**src/rtl/alu_pkg.sv**
```systemverilog
// alu_pkg: shared definitions for the ALU issue stage.
// Holds the opcode encodings, the default operand width, the command payload
// layout and the result-slot state encoding.
package alu_pkg;

    localparam int unsigned W     = 4;
    localparam int unsigned OPC_W = 2;

    localparam logic [OPC_W-1:0] OP_ADD   = 2'd0;
    localparam logic [OPC_W-1:0] OP_SUB   = 2'd1;
    localparam logic [OPC_W-1:0] OP_PASSA = 2'd2;
    localparam logic [OPC_W-1:0] OP_PASSB = 2'd3;

    // One ALU command as buffered in the FIFO
    typedef struct packed {
        logic [W-1:0]     a;
        logic [W-1:0]     b;
        logic [OPC_W-1:0] opcode;
    } cmd_t;

    // Occupancy of the single-entry result register
    typedef enum logic {
        SLOT_EMPTY = 1'b0,
        SLOT_FULL  = 1'b1
    } slot_state_t;

endpackage

```
**src/rtl/cmd_fifo.sv**
```systemverilog
// cmd_fifo: small synchronous FIFO holding ALU commands.
// Ports:
//   clock, reset     rising-edge clock, asynchronous active-high reset
//   push, push_data  write one entry (ignored when full)
//   pop              drop the head entry (ignored when empty)
//   head             current head entry (undefined when count == 0)
//   count            occupancy, 0..DEPTH
// Pointers and count are reset; the storage array is not.
module cmd_fifo #(
    parameter int unsigned DEPTH  = 4,
    parameter int unsigned DATA_W = 10
) (
    input  logic                     clock,
    input  logic                     reset,
    input  logic                     push,
    input  logic [DATA_W-1:0]        push_data,
    input  logic                     pop,
    output logic [DATA_W-1:0]        head,
    output logic [$clog2(DEPTH):0]   count
);

    localparam int unsigned PTR_W = $clog2(DEPTH);
    localparam int unsigned CNT_W = PTR_W + 1;

    logic [DATA_W-1:0] mem [DEPTH];
    logic [PTR_W-1:0]  wr_ptr;
    logic [PTR_W-1:0]  rd_ptr;
    logic              push_ok_c;
    logic              pop_ok_c;

    // Local guards keep the pointers consistent even if a caller misbehaves
    assign push_ok_c = push && (count != CNT_W'(DEPTH));
    assign pop_ok_c  = pop && (count != CNT_W'(0));

    // Pointers wrap naturally at DEPTH; count disambiguates full from empty
    always_ff @(posedge clock or posedge reset) begin
        if (reset) begin
            wr_ptr <= '0;
            rd_ptr <= '0;
            count  <= '0;
        end else begin
            if (push_ok_c) wr_ptr <= wr_ptr + PTR_W'(1);
            if (pop_ok_c)  rd_ptr <= rd_ptr + PTR_W'(1);
            case ({push_ok_c, pop_ok_c})
                2'b10:   count <= count + CNT_W'(1);
                2'b01:   count <= count - CNT_W'(1);
                default: count <= count;
            endcase
        end
    end

    // Storage array
    always_ff @(posedge clock) begin
        if (push_ok_c) mem[wr_ptr] <= push_data;
    end

    assign head = mem[rd_ptr];

endmodule

```
**src/rtl/alu_op_sequencer.sv**
```systemverilog
// alu_op_sequencer: issue stage in front of a purely combinational ALU.
// Buffers commands in cmd_fifo, presents the head command to the ALU and
// captures the ALU result into a single registered output slot.
// Ports:
//   clock, reset                 rising-edge clock, async active-high reset
//   io_in_valid/ready/bits_*     command producer handshake (a, b, opcode)
//   io_alu_a/b/opcode            head command to the ALU (0 when FIFO empty)
//   io_alu_out                   ALU result, same cycle
//   io_out_valid/ready/bits      result consumer handshake
//   io_out_opcode                opcode that produced io_out_bits
//   io_count                     FIFO occupancy
module alu_op_sequencer #(
    parameter int unsigned DEPTH = 4,
    parameter int unsigned W     = 4
) (
    input  logic                    clock,
    input  logic                    reset,
    input  logic                    io_in_valid,
    output logic                    io_in_ready,
    input  logic [W-1:0]            io_in_bits_a,
    input  logic [W-1:0]            io_in_bits_b,
    input  logic [1:0]              io_in_bits_opcode,
    output logic [W-1:0]            io_alu_a,
    output logic [W-1:0]            io_alu_b,
    output logic [1:0]              io_alu_opcode,
    input  logic [W-1:0]            io_alu_out,
    output logic                    io_out_valid,
    input  logic                    io_out_ready,
    output logic [W-1:0]            io_out_bits,
    output logic [1:0]              io_out_opcode,
    output logic [$clog2(DEPTH):0]  io_count
);

    import alu_pkg::*;

    localparam int unsigned CNT_W   = $clog2(DEPTH) + 1;
    localparam int unsigned ENTRY_W = 2 * W + OPC_W;

    logic [ENTRY_W-1:0] push_data_c;
    logic [ENTRY_W-1:0] head;
    logic [ENTRY_W-1:0] head_gated_c;
    logic [CNT_W-1:0]   count;
    logic               nonempty_c;
    logic               push_c;
    logic               issue_c;
    slot_state_t        state_q;
    slot_state_t        state_d;

    // Handshake qualifiers; ready and valid come only from registered state
    assign nonempty_c   = (count != CNT_W'(0));
    assign io_in_ready  = (count < CNT_W'(DEPTH));
    assign push_c       = io_in_valid && io_in_ready;
    assign io_out_valid = (state_q == SLOT_FULL);
    assign issue_c      = nonempty_c && (!io_out_valid || io_out_ready);
    assign io_count     = count;

    assign push_data_c = {io_in_bits_a, io_in_bits_b, io_in_bits_opcode};

    cmd_fifo #(
        .DEPTH  (DEPTH),
        .DATA_W (ENTRY_W)
    ) u_cmd_fifo (
        .clock     (clock),
        .reset     (reset),
        .push      (push_c),
        .push_data (push_data_c),
        .pop       (issue_c),
        .head      (head),
        .count     (count)
    );

    // Unwritten storage must never reach the ALU, so an empty FIFO drives zeros
    assign head_gated_c  = nonempty_c ? head : '0;
    assign io_alu_a      = head_gated_c[2*W+OPC_W-1 : W+OPC_W];
    assign io_alu_b      = head_gated_c[W+OPC_W-1 : OPC_W];
    assign io_alu_opcode = head_gated_c[OPC_W-1:0];

    // Result-slot state register
    always_ff @(posedge clock or posedge reset) begin
        if (reset) state_q <= SLOT_EMPTY;
        else       state_q <= state_d;
    end

    // Result-slot next state: issue fills it, a drain without issue empties it
    always_comb begin
        state_d = state_q;
        case (state_q)
            SLOT_EMPTY: if (issue_c) state_d = SLOT_FULL;
            SLOT_FULL:  if (io_out_ready && !issue_c) state_d = SLOT_EMPTY;
            default:    state_d = SLOT_EMPTY;
        endcase
    end

    // Result payload; holds its value across drains and stalls
    always_ff @(posedge clock or posedge reset) begin
        if (reset) begin
            io_out_bits   <= '0;
            io_out_opcode <= '0;
        end else if (issue_c) begin
            io_out_bits   <= io_alu_out;
            io_out_opcode <= io_alu_opcode;
        end
    end

endmodule

```
**config.mk**
```make
export PLATFORM = ihp-sg13g2
export DESIGN_NAME = alu_op_sequencer
export DESIGN_NICKNAME = d
export VERILOG_FILES = /design/src/rtl/alu_pkg.sv /design/src/rtl/cmd_fifo.sv /design/src/rtl/alu_op_sequencer.sv
export SDC_FILE = /design/constraint.sdc
export NUM_CORES = 1
export LEC_CHECK = 0
export ABC_AREA = 1
export ABC_CLOCK_PERIOD_IN_PS = 1100
export BUFFER_PORTS_ARGS = -buffer_cell sg13g2_buf_4
export CAP_MARGIN = 25
export CORE_MARGIN = 30
export CORE_UTILIZATION = 50
export CTS_CLUSTER_SIZE = 5
export DETAILED_ROUTE_END_ITERATION = 10
export PLACE_DENSITY = 0.75
export SYNTH_ARGS = -nofsm -noshare
export SYNTH_HDL_FRONTEND = slang
export SYNTH_SLANG_ARGS = --single-unit
```
**constraint.sdc**
```tcl
create_clock -name clock -period 1.1 [get_ports clock]
set_clock_uncertainty 0.1 [all_clocks]
set_input_delay 0.11 -clock clock [delete_from_list [all_inputs] [get_ports clock]]
set_output_delay 0.11 -clock clock [all_outputs]
set_load 0.02 [all_outputs]
```
Word level (Yosys, flattened, before mapping)
Memory sizes are Yosys's and may differ from the RTL's.
Index checks and enable logic that the tools add are counted.

operators by class
  $add $sub $neg = 4
  $mul = 0
  divide/modulo/power cells = 0
  $lt $le $gt $ge = 1
  equality and inequality tests = 3
  shift-type cells = 0
  mux-type cells = 7
  bitwise operators = 1
  reductions and logical operators = 10

operators with widths
  kind                                                                    count
  10-bit two-way mux                                                      1
  3-bit one-hot mux with 2 select lines                                   1
  1-bit logical AND                                                       5
  2-bit by 1-bit adder with 2-bit output (second input constant)          2
  1-bit two-way mux                                                       4
  3-bit by 1-bit adder with 3-bit output (second input constant)          1
  3-bit less-than comparator (second input constant)                      1
  3-bit inequality test (second input constant)                           1
  3-bit nonzero test                                                      1
  3-bit by 1-bit subtractor with 3-bit output (second input constant)     1
  2-bit by 1-bit equality test with 1-bit output (second input constant)  1
  2-bit equality test (second input constant)                             1
  1-bit logical NOT                                                       2
  1-bit one-hot mux with 2 select lines                                   1
  2-bit nonzero test                                                      1
  1-bit logical OR                                                        1
  1-bit inverter                                                          1

storage, ports and cells
  flip-flop bits (word level) = 14
  latch bits = 0
  RAM bits = 40
  bits in read-only memories = 0
  input port bits = 18
  output and inout port bits = 21
  logic and storage cells = 33
  memories kept = 1

memories
  memory          words  width  rd ports  clocked after Yosys merged registers in  write ports  RTL line        source
  u_cmd_fifo.mem  4      10     1         0                                        1            cmd_fifo.sv:25  logic [DATA_W-1:0] mem [DEPTH];

Depth between registers and ports, before layout
  word-level depth = 7
  mapped depth = 7
  gate-level depth less buffers = 7

Cells and area by module
From an unflattened synthesis, not the netlist that was laid out.

unflattened totals
  cells, all modules = 291
  area total of the unflattened synthesis = 4,659.0 µm²

modules (own cells, without submodules)
  module            instances  cells an instance  area each (µm²)  seq. area each (µm²)
  cmd_fifo          1          245                3,971.3          2,302.5
  alu_op_sequencer  1          46                 687.7            342.9

Worst setup path after synthesis
Ideal clock, no wire load.

  path type = register to output
  from = register u_cmd_fifo.rd_ptr[0]
  to = output port io_alu_a[2]
  arrival = 0.747 ns
  required time = 0.890 ns
  path slack = 0.143 ns
  stages on the path, launching flop included = 7
  path buffers = 2
  cells stage by stage = dfrbpq_1 -> inv_1 -> buf_2 -> buf_2 -> nand2b_1 -> nand3_1 -> a21oi_1

on the way
  word-level cells in the longest chain between the ends = 2

ends and longest elaborated chain
  what                      RTL line                source
  start: declaration        cmd_fifo.sv:27          logic [PTR_W-1:0] rd_ptr;
  start signal: assignment  cmd_fifo.sv:43          if (pop_ok_c) rd_ptr <= rd_ptr + PTR_W'(1);
  memory 4 x 10 bit         -
  10-bit two-way mux        alu_op_sequencer.sv:73  assign head_gated_c = nonempty_c ? head : '0;
  end: declaration          alu_op_sequencer.sv:23  output logic [W-1:0] io_alu_a,

Every way passes these cells.

Worst setup path after layout
  from = register u_cmd_fifo.rd_ptr[0]
  to = output port io_alu_a[0]

Same word-level chain as after synthesis.

==> run_results.csv <==
group,metric,value,unit
outcome,outcome,"finished, violations left",
outcome,violations,"negative setup slack",
die,well_tap_count,0,
critical_path,critical_path.slowest_cell,"sg13g2_dfrbpq_2",
clock_tree,tritoncts_clock_tree,"built",
sta,pins_over_slew_limit,0,
logic_synthesis,yosysSeqAreaShare,57.67,%
placement,placed_cells_incl_taps,374,
placement,dpl_cell_area,5523,um2
power,power.share.combinational,42.7,%
power,seq_power_share,49.0,%
sta,min_period,1209,ps
die,die_height,155.8,um
routing,routed-via-count,2125,
critical_path,timing.reg2reg.setup_slack,60,ps
critical_path,worst_path_largest_cell_delay,260,ps
hold_path,hold_path_class,"input port to flip-flop",
power,powerDensity,1400,nW/um2
job,max_cap_viol_count,0,
logic_synthesis,netlist_area,4587,um2
die,io_pins,39,
power,worst_ir_drop_vdd,10.47,mV
sta,worst-slew-pin-transition,244.5,ps
global_route,grt_util_all_layers,4.981,%
logic_synthesis,yosys.cell_types.count,18,
sta,final_hold_viol_count,0,
die,die_area,24270,um2
global_route,largest_net_degree_at_the_start_of_global_routing,9,
critical_path,timing.critical_path.depth,6,
sta,number_of_max_fanout_violations_in_the_final_report,0,
power,net-switching-power,2.557,mW
sta,timing.fmax,827.4,MHz
routing,drtAntennaViolNets,0,
clock_tree,clk_root_buffer_cell,"sg13g2_buf_4",
sta,rsz0062_at_grt,"true",
layout,nNetsFinal,419,
critical_path,critical_path.n_buffers_inverters,3,
global_route,metal4_usage,0.1127,%
critical_path,start_kind,"flip-flop",
sta,worst_slack,-108.6,ps
sta,min_period_over_period,109.9,%
placement,port_buffers,38,
power,power_switching_share,29.61,%
global_route,antenna_violations_before_repair,0,
routing,drtPass1Iterations,4,
critical_path,worstPathRequired,890,ps
global_route,grt_pass1_wl,13640,um
hold_path,worst_hold_startpoint,"io_in_bits_a[2]",
sta,slew_headroom,90.25,%
die,die_width,155.8,um
hold_path,hold_path_cells,3,
critical_path,crit_path_frequent_cell,"sg13g2_buf_8",
routing,drt_drc_violations_left,0,
logic_synthesis,yosys_warnings,1,
global_route,total_grt_overflow,0,
critical_path,cp.arrival,1000,ps
critical_path,worstReg2RegEnd,"u_cmd_fifo.mem[3][4]",
critical_path,worstReg2RegStart,"u_cmd_fifo.count[2]",
placement,globalplace.congestion,0.4969,
die,placement_rows,25,
logic_synthesis,synth_seq_cells,54,
clock_tree,cts_buffers,9,
layout,fillCellCount,459,
logic_synthesis,post_synth.cell_area_avg,16.09,um2
global_route,globalRoute.busiestLayer,"Metal2",
sta,setup_viol,10,
power,clock_power_share,8.3,%
routing,via_per_inst,5.299,
clock_tree,htree_num_levels,3,
layout,final_cells,401,
layout,post_route_cells_drive_above_1_share,23.94,%
sta,fin_setup_tns,-698.1,ps
routing,totalWireLength,8899,um
clock_tree,clkTransAtPathRegs,50,ps
global_route,metal2_usage,12.45,%
logic_synthesis,synthesis.instances,285,
clock_tree,cts_max_path_buffers,2,
die,initial_standard_cell_utilization_of_the_core,50.81,%
critical_path,crit_path_end_kind,"output port",
placement,placement.setup.worst_slack,-2.583,ps
critical_path,crit_end,"io_alu_a[0]",
layout,layout.cell_area.non_filler,6169,um2
layout,insertedDiodeCount,0,
power,p_int,6.079,mW
critical_path,cp-startpoint,"u_cmd_fifo.rd_ptr[0]",
critical_path,critPathKind,"flip-flop to output port",
clock_tree,numClockSinks,54,
die,fp.coreArea,9027,um2
critical_path,reg2regPathDepth,6,
global_route,first_global_vias,2133,
global_route,gr_metal3_demand_resource,7.876,%
layout,area_growth,34.49,%
critical_path,cp_max_fo,8,
critical_path,timing.critical_path.max_delay_family,"flip-flops",
placement,hpwl,6643,um
critical_path,cp_cell_sequence,"inv_8 > buf_8 > nand2b_1 > nand3_1 > a21oi_2 > buf_8",
routing,drt_iter0_drc,74,
routing,post_drt_wl_per_cell,22.19,um
clock_tree,worstSkewPairLatency,240,ps
power,leakage,219.0,nW
power by group through the flow:
stage / clock network [mW] / registers [mW] / logic [mW]
5_1_grt: 0.806 / 4.29 / 4.02
4_1_cts: 0.742 / 4.21 / 3.29
3_5_place_dp: 0 / 4.23 / 2.93
2_1_floorplan: 0 / 4.25 / 1.69
3_3_place_gp: 0 / 4.21 / 2.85
6_report: 0.717 / 4.23 / 3.69
state kept, by name, summed over array words and instances, names as in the netlist:
| register | flops |
|---|---|
| io_out_bits | 4 |
| u_cmd_fifo.rd_ptr | 2 |
| io_out_valid | 1 |
| u_cmd_fifo.count | 3 |
| u_cmd_fifo.mem | 40 |
| io_out_opcode | 2 |
| u_cmd_fifo.wr_ptr | 2 |
synth_stat cells (all sizes together):
library cell / count / area [um2]
buf: 15 / 156.0
nand2: 71 / 522.5
a21oi: 16 / 145.2
inv: 29 / 166.9
xnor2: 3 / 43.55
dfrbpq: 54 / 2645
nor2: 4 / 29.03
mux2: 4 / 72.58
nand2b: 17 / 154.2
o21ai: 52 / 471.7
nand3: 19 / 172.4
tiehi: 1 / 7.258
how the worst min path moves through the flow:
stage | to
after floorplan | io_out_bits[0]
after global placement | u_cmd_fifo.mem[1][2]
after detailed placement | u_cmd_fifo.mem[0][2]
after CTS | u_cmd_fifo.mem[3][8]
after global routing | u_cmd_fifo.mem[3][8]
final | u_cmd_fifo.mem[3][8]
stage by stage:
stage | hold WS (ps) | power [mW] | utilization, %
floorplan | 141.2 | 5.938 | -
global placement | 175.8 | 7.059 | 61.19
detailed placement | 180.1 | 7.159 | 61.19
CTS | 0.7604 | 8.242 | 65.81
global route | 4.557 | 9.111 | 68.34
finish | 4.222 | 8.636 | 68.34
worst register-to-register path, stage by stage, from the launching register on:
cell and delay, ps:
sg13g2_dfrbpq_2 200, sg13g2_inv_4 30, sg13g2_nand2_2 80, sg13g2_inv_4 40, sg13g2_nand3_1 160, sg13g2_buf_2 170, sg13g2_o21ai_1 110
layout by cell type (no fill, tap or decap):
cell type and instances:
sg13g2_a21oi_1 5, sg13g2_a21oi_2 11, sg13g2_buf_1 16, sg13g2_buf_16 1, sg13g2_buf_2 6, sg13g2_buf_4 46
sg13g2_buf_8 15, sg13g2_dfrbpq_1 50, sg13g2_dfrbpq_2 4, sg13g2_dlygate4sd2_1 1, sg13g2_dlygate4sd3_1 5, sg13g2_inv_1 26
sg13g2_inv_2 1, sg13g2_inv_4 3, sg13g2_inv_8 1, sg13g2_mux2_1 4, sg13g2_nand2_1 66, sg13g2_nand2_2 5
sg13g2_nand2b_1 17, sg13g2_nand3_1 19, sg13g2_nor2_1 1, sg13g2_nor2_2 3, sg13g2_o21ai_1 52, sg13g2_tiehi 40
sg13g2_xnor2_1 3
kinds of logic (layout without fill, tap and decap cells):
| logic type | Yosys count | after routing | synth area share (%) |
|---|---|---|---|
| other cells | 1 | 40 | 0.1582 |
| xor+xnor | 3 | 3 | 0.9494 |
| flops | 54 | 54 | 57.67 |
| mux | 4 | 4 | 1.582 |
| compound gates | 68 | 68 | 13.45 |
| simple gates | 111 | 111 | 19.15 |
| buf+inv | 44 | 121 | 7.041 |
cell type report:
type,instances,area (um2),area share (%)
flip-flops and latches,54,2653,43.00
repair buffers,81,1203,19.50
inverters,29,188.7,3.059
multi-input cells,186,1693,27.44
tie cells,40,290.3,4.706
clock inverters,2,10.89,0.1765
clock buffers,9,130.6,2.118
routing by layer:
metal   routed length, um  up-vias
Metal1                  -     1154
Metal2               4807      927
Metal3               3861       44
Metal4                230        0
Metal5                  0        -
repair_timing:
item | in CTS | in global routing
setup buffers | 5 | 5
gates resized for setup | 36 | 26
pin swaps | 3 | 8
hold buffers | 5 | 1
hold endpoints to repair | 5 | 1
setup endpoints to repair | 22 | 41
Power figures use the tool's default switching activity.
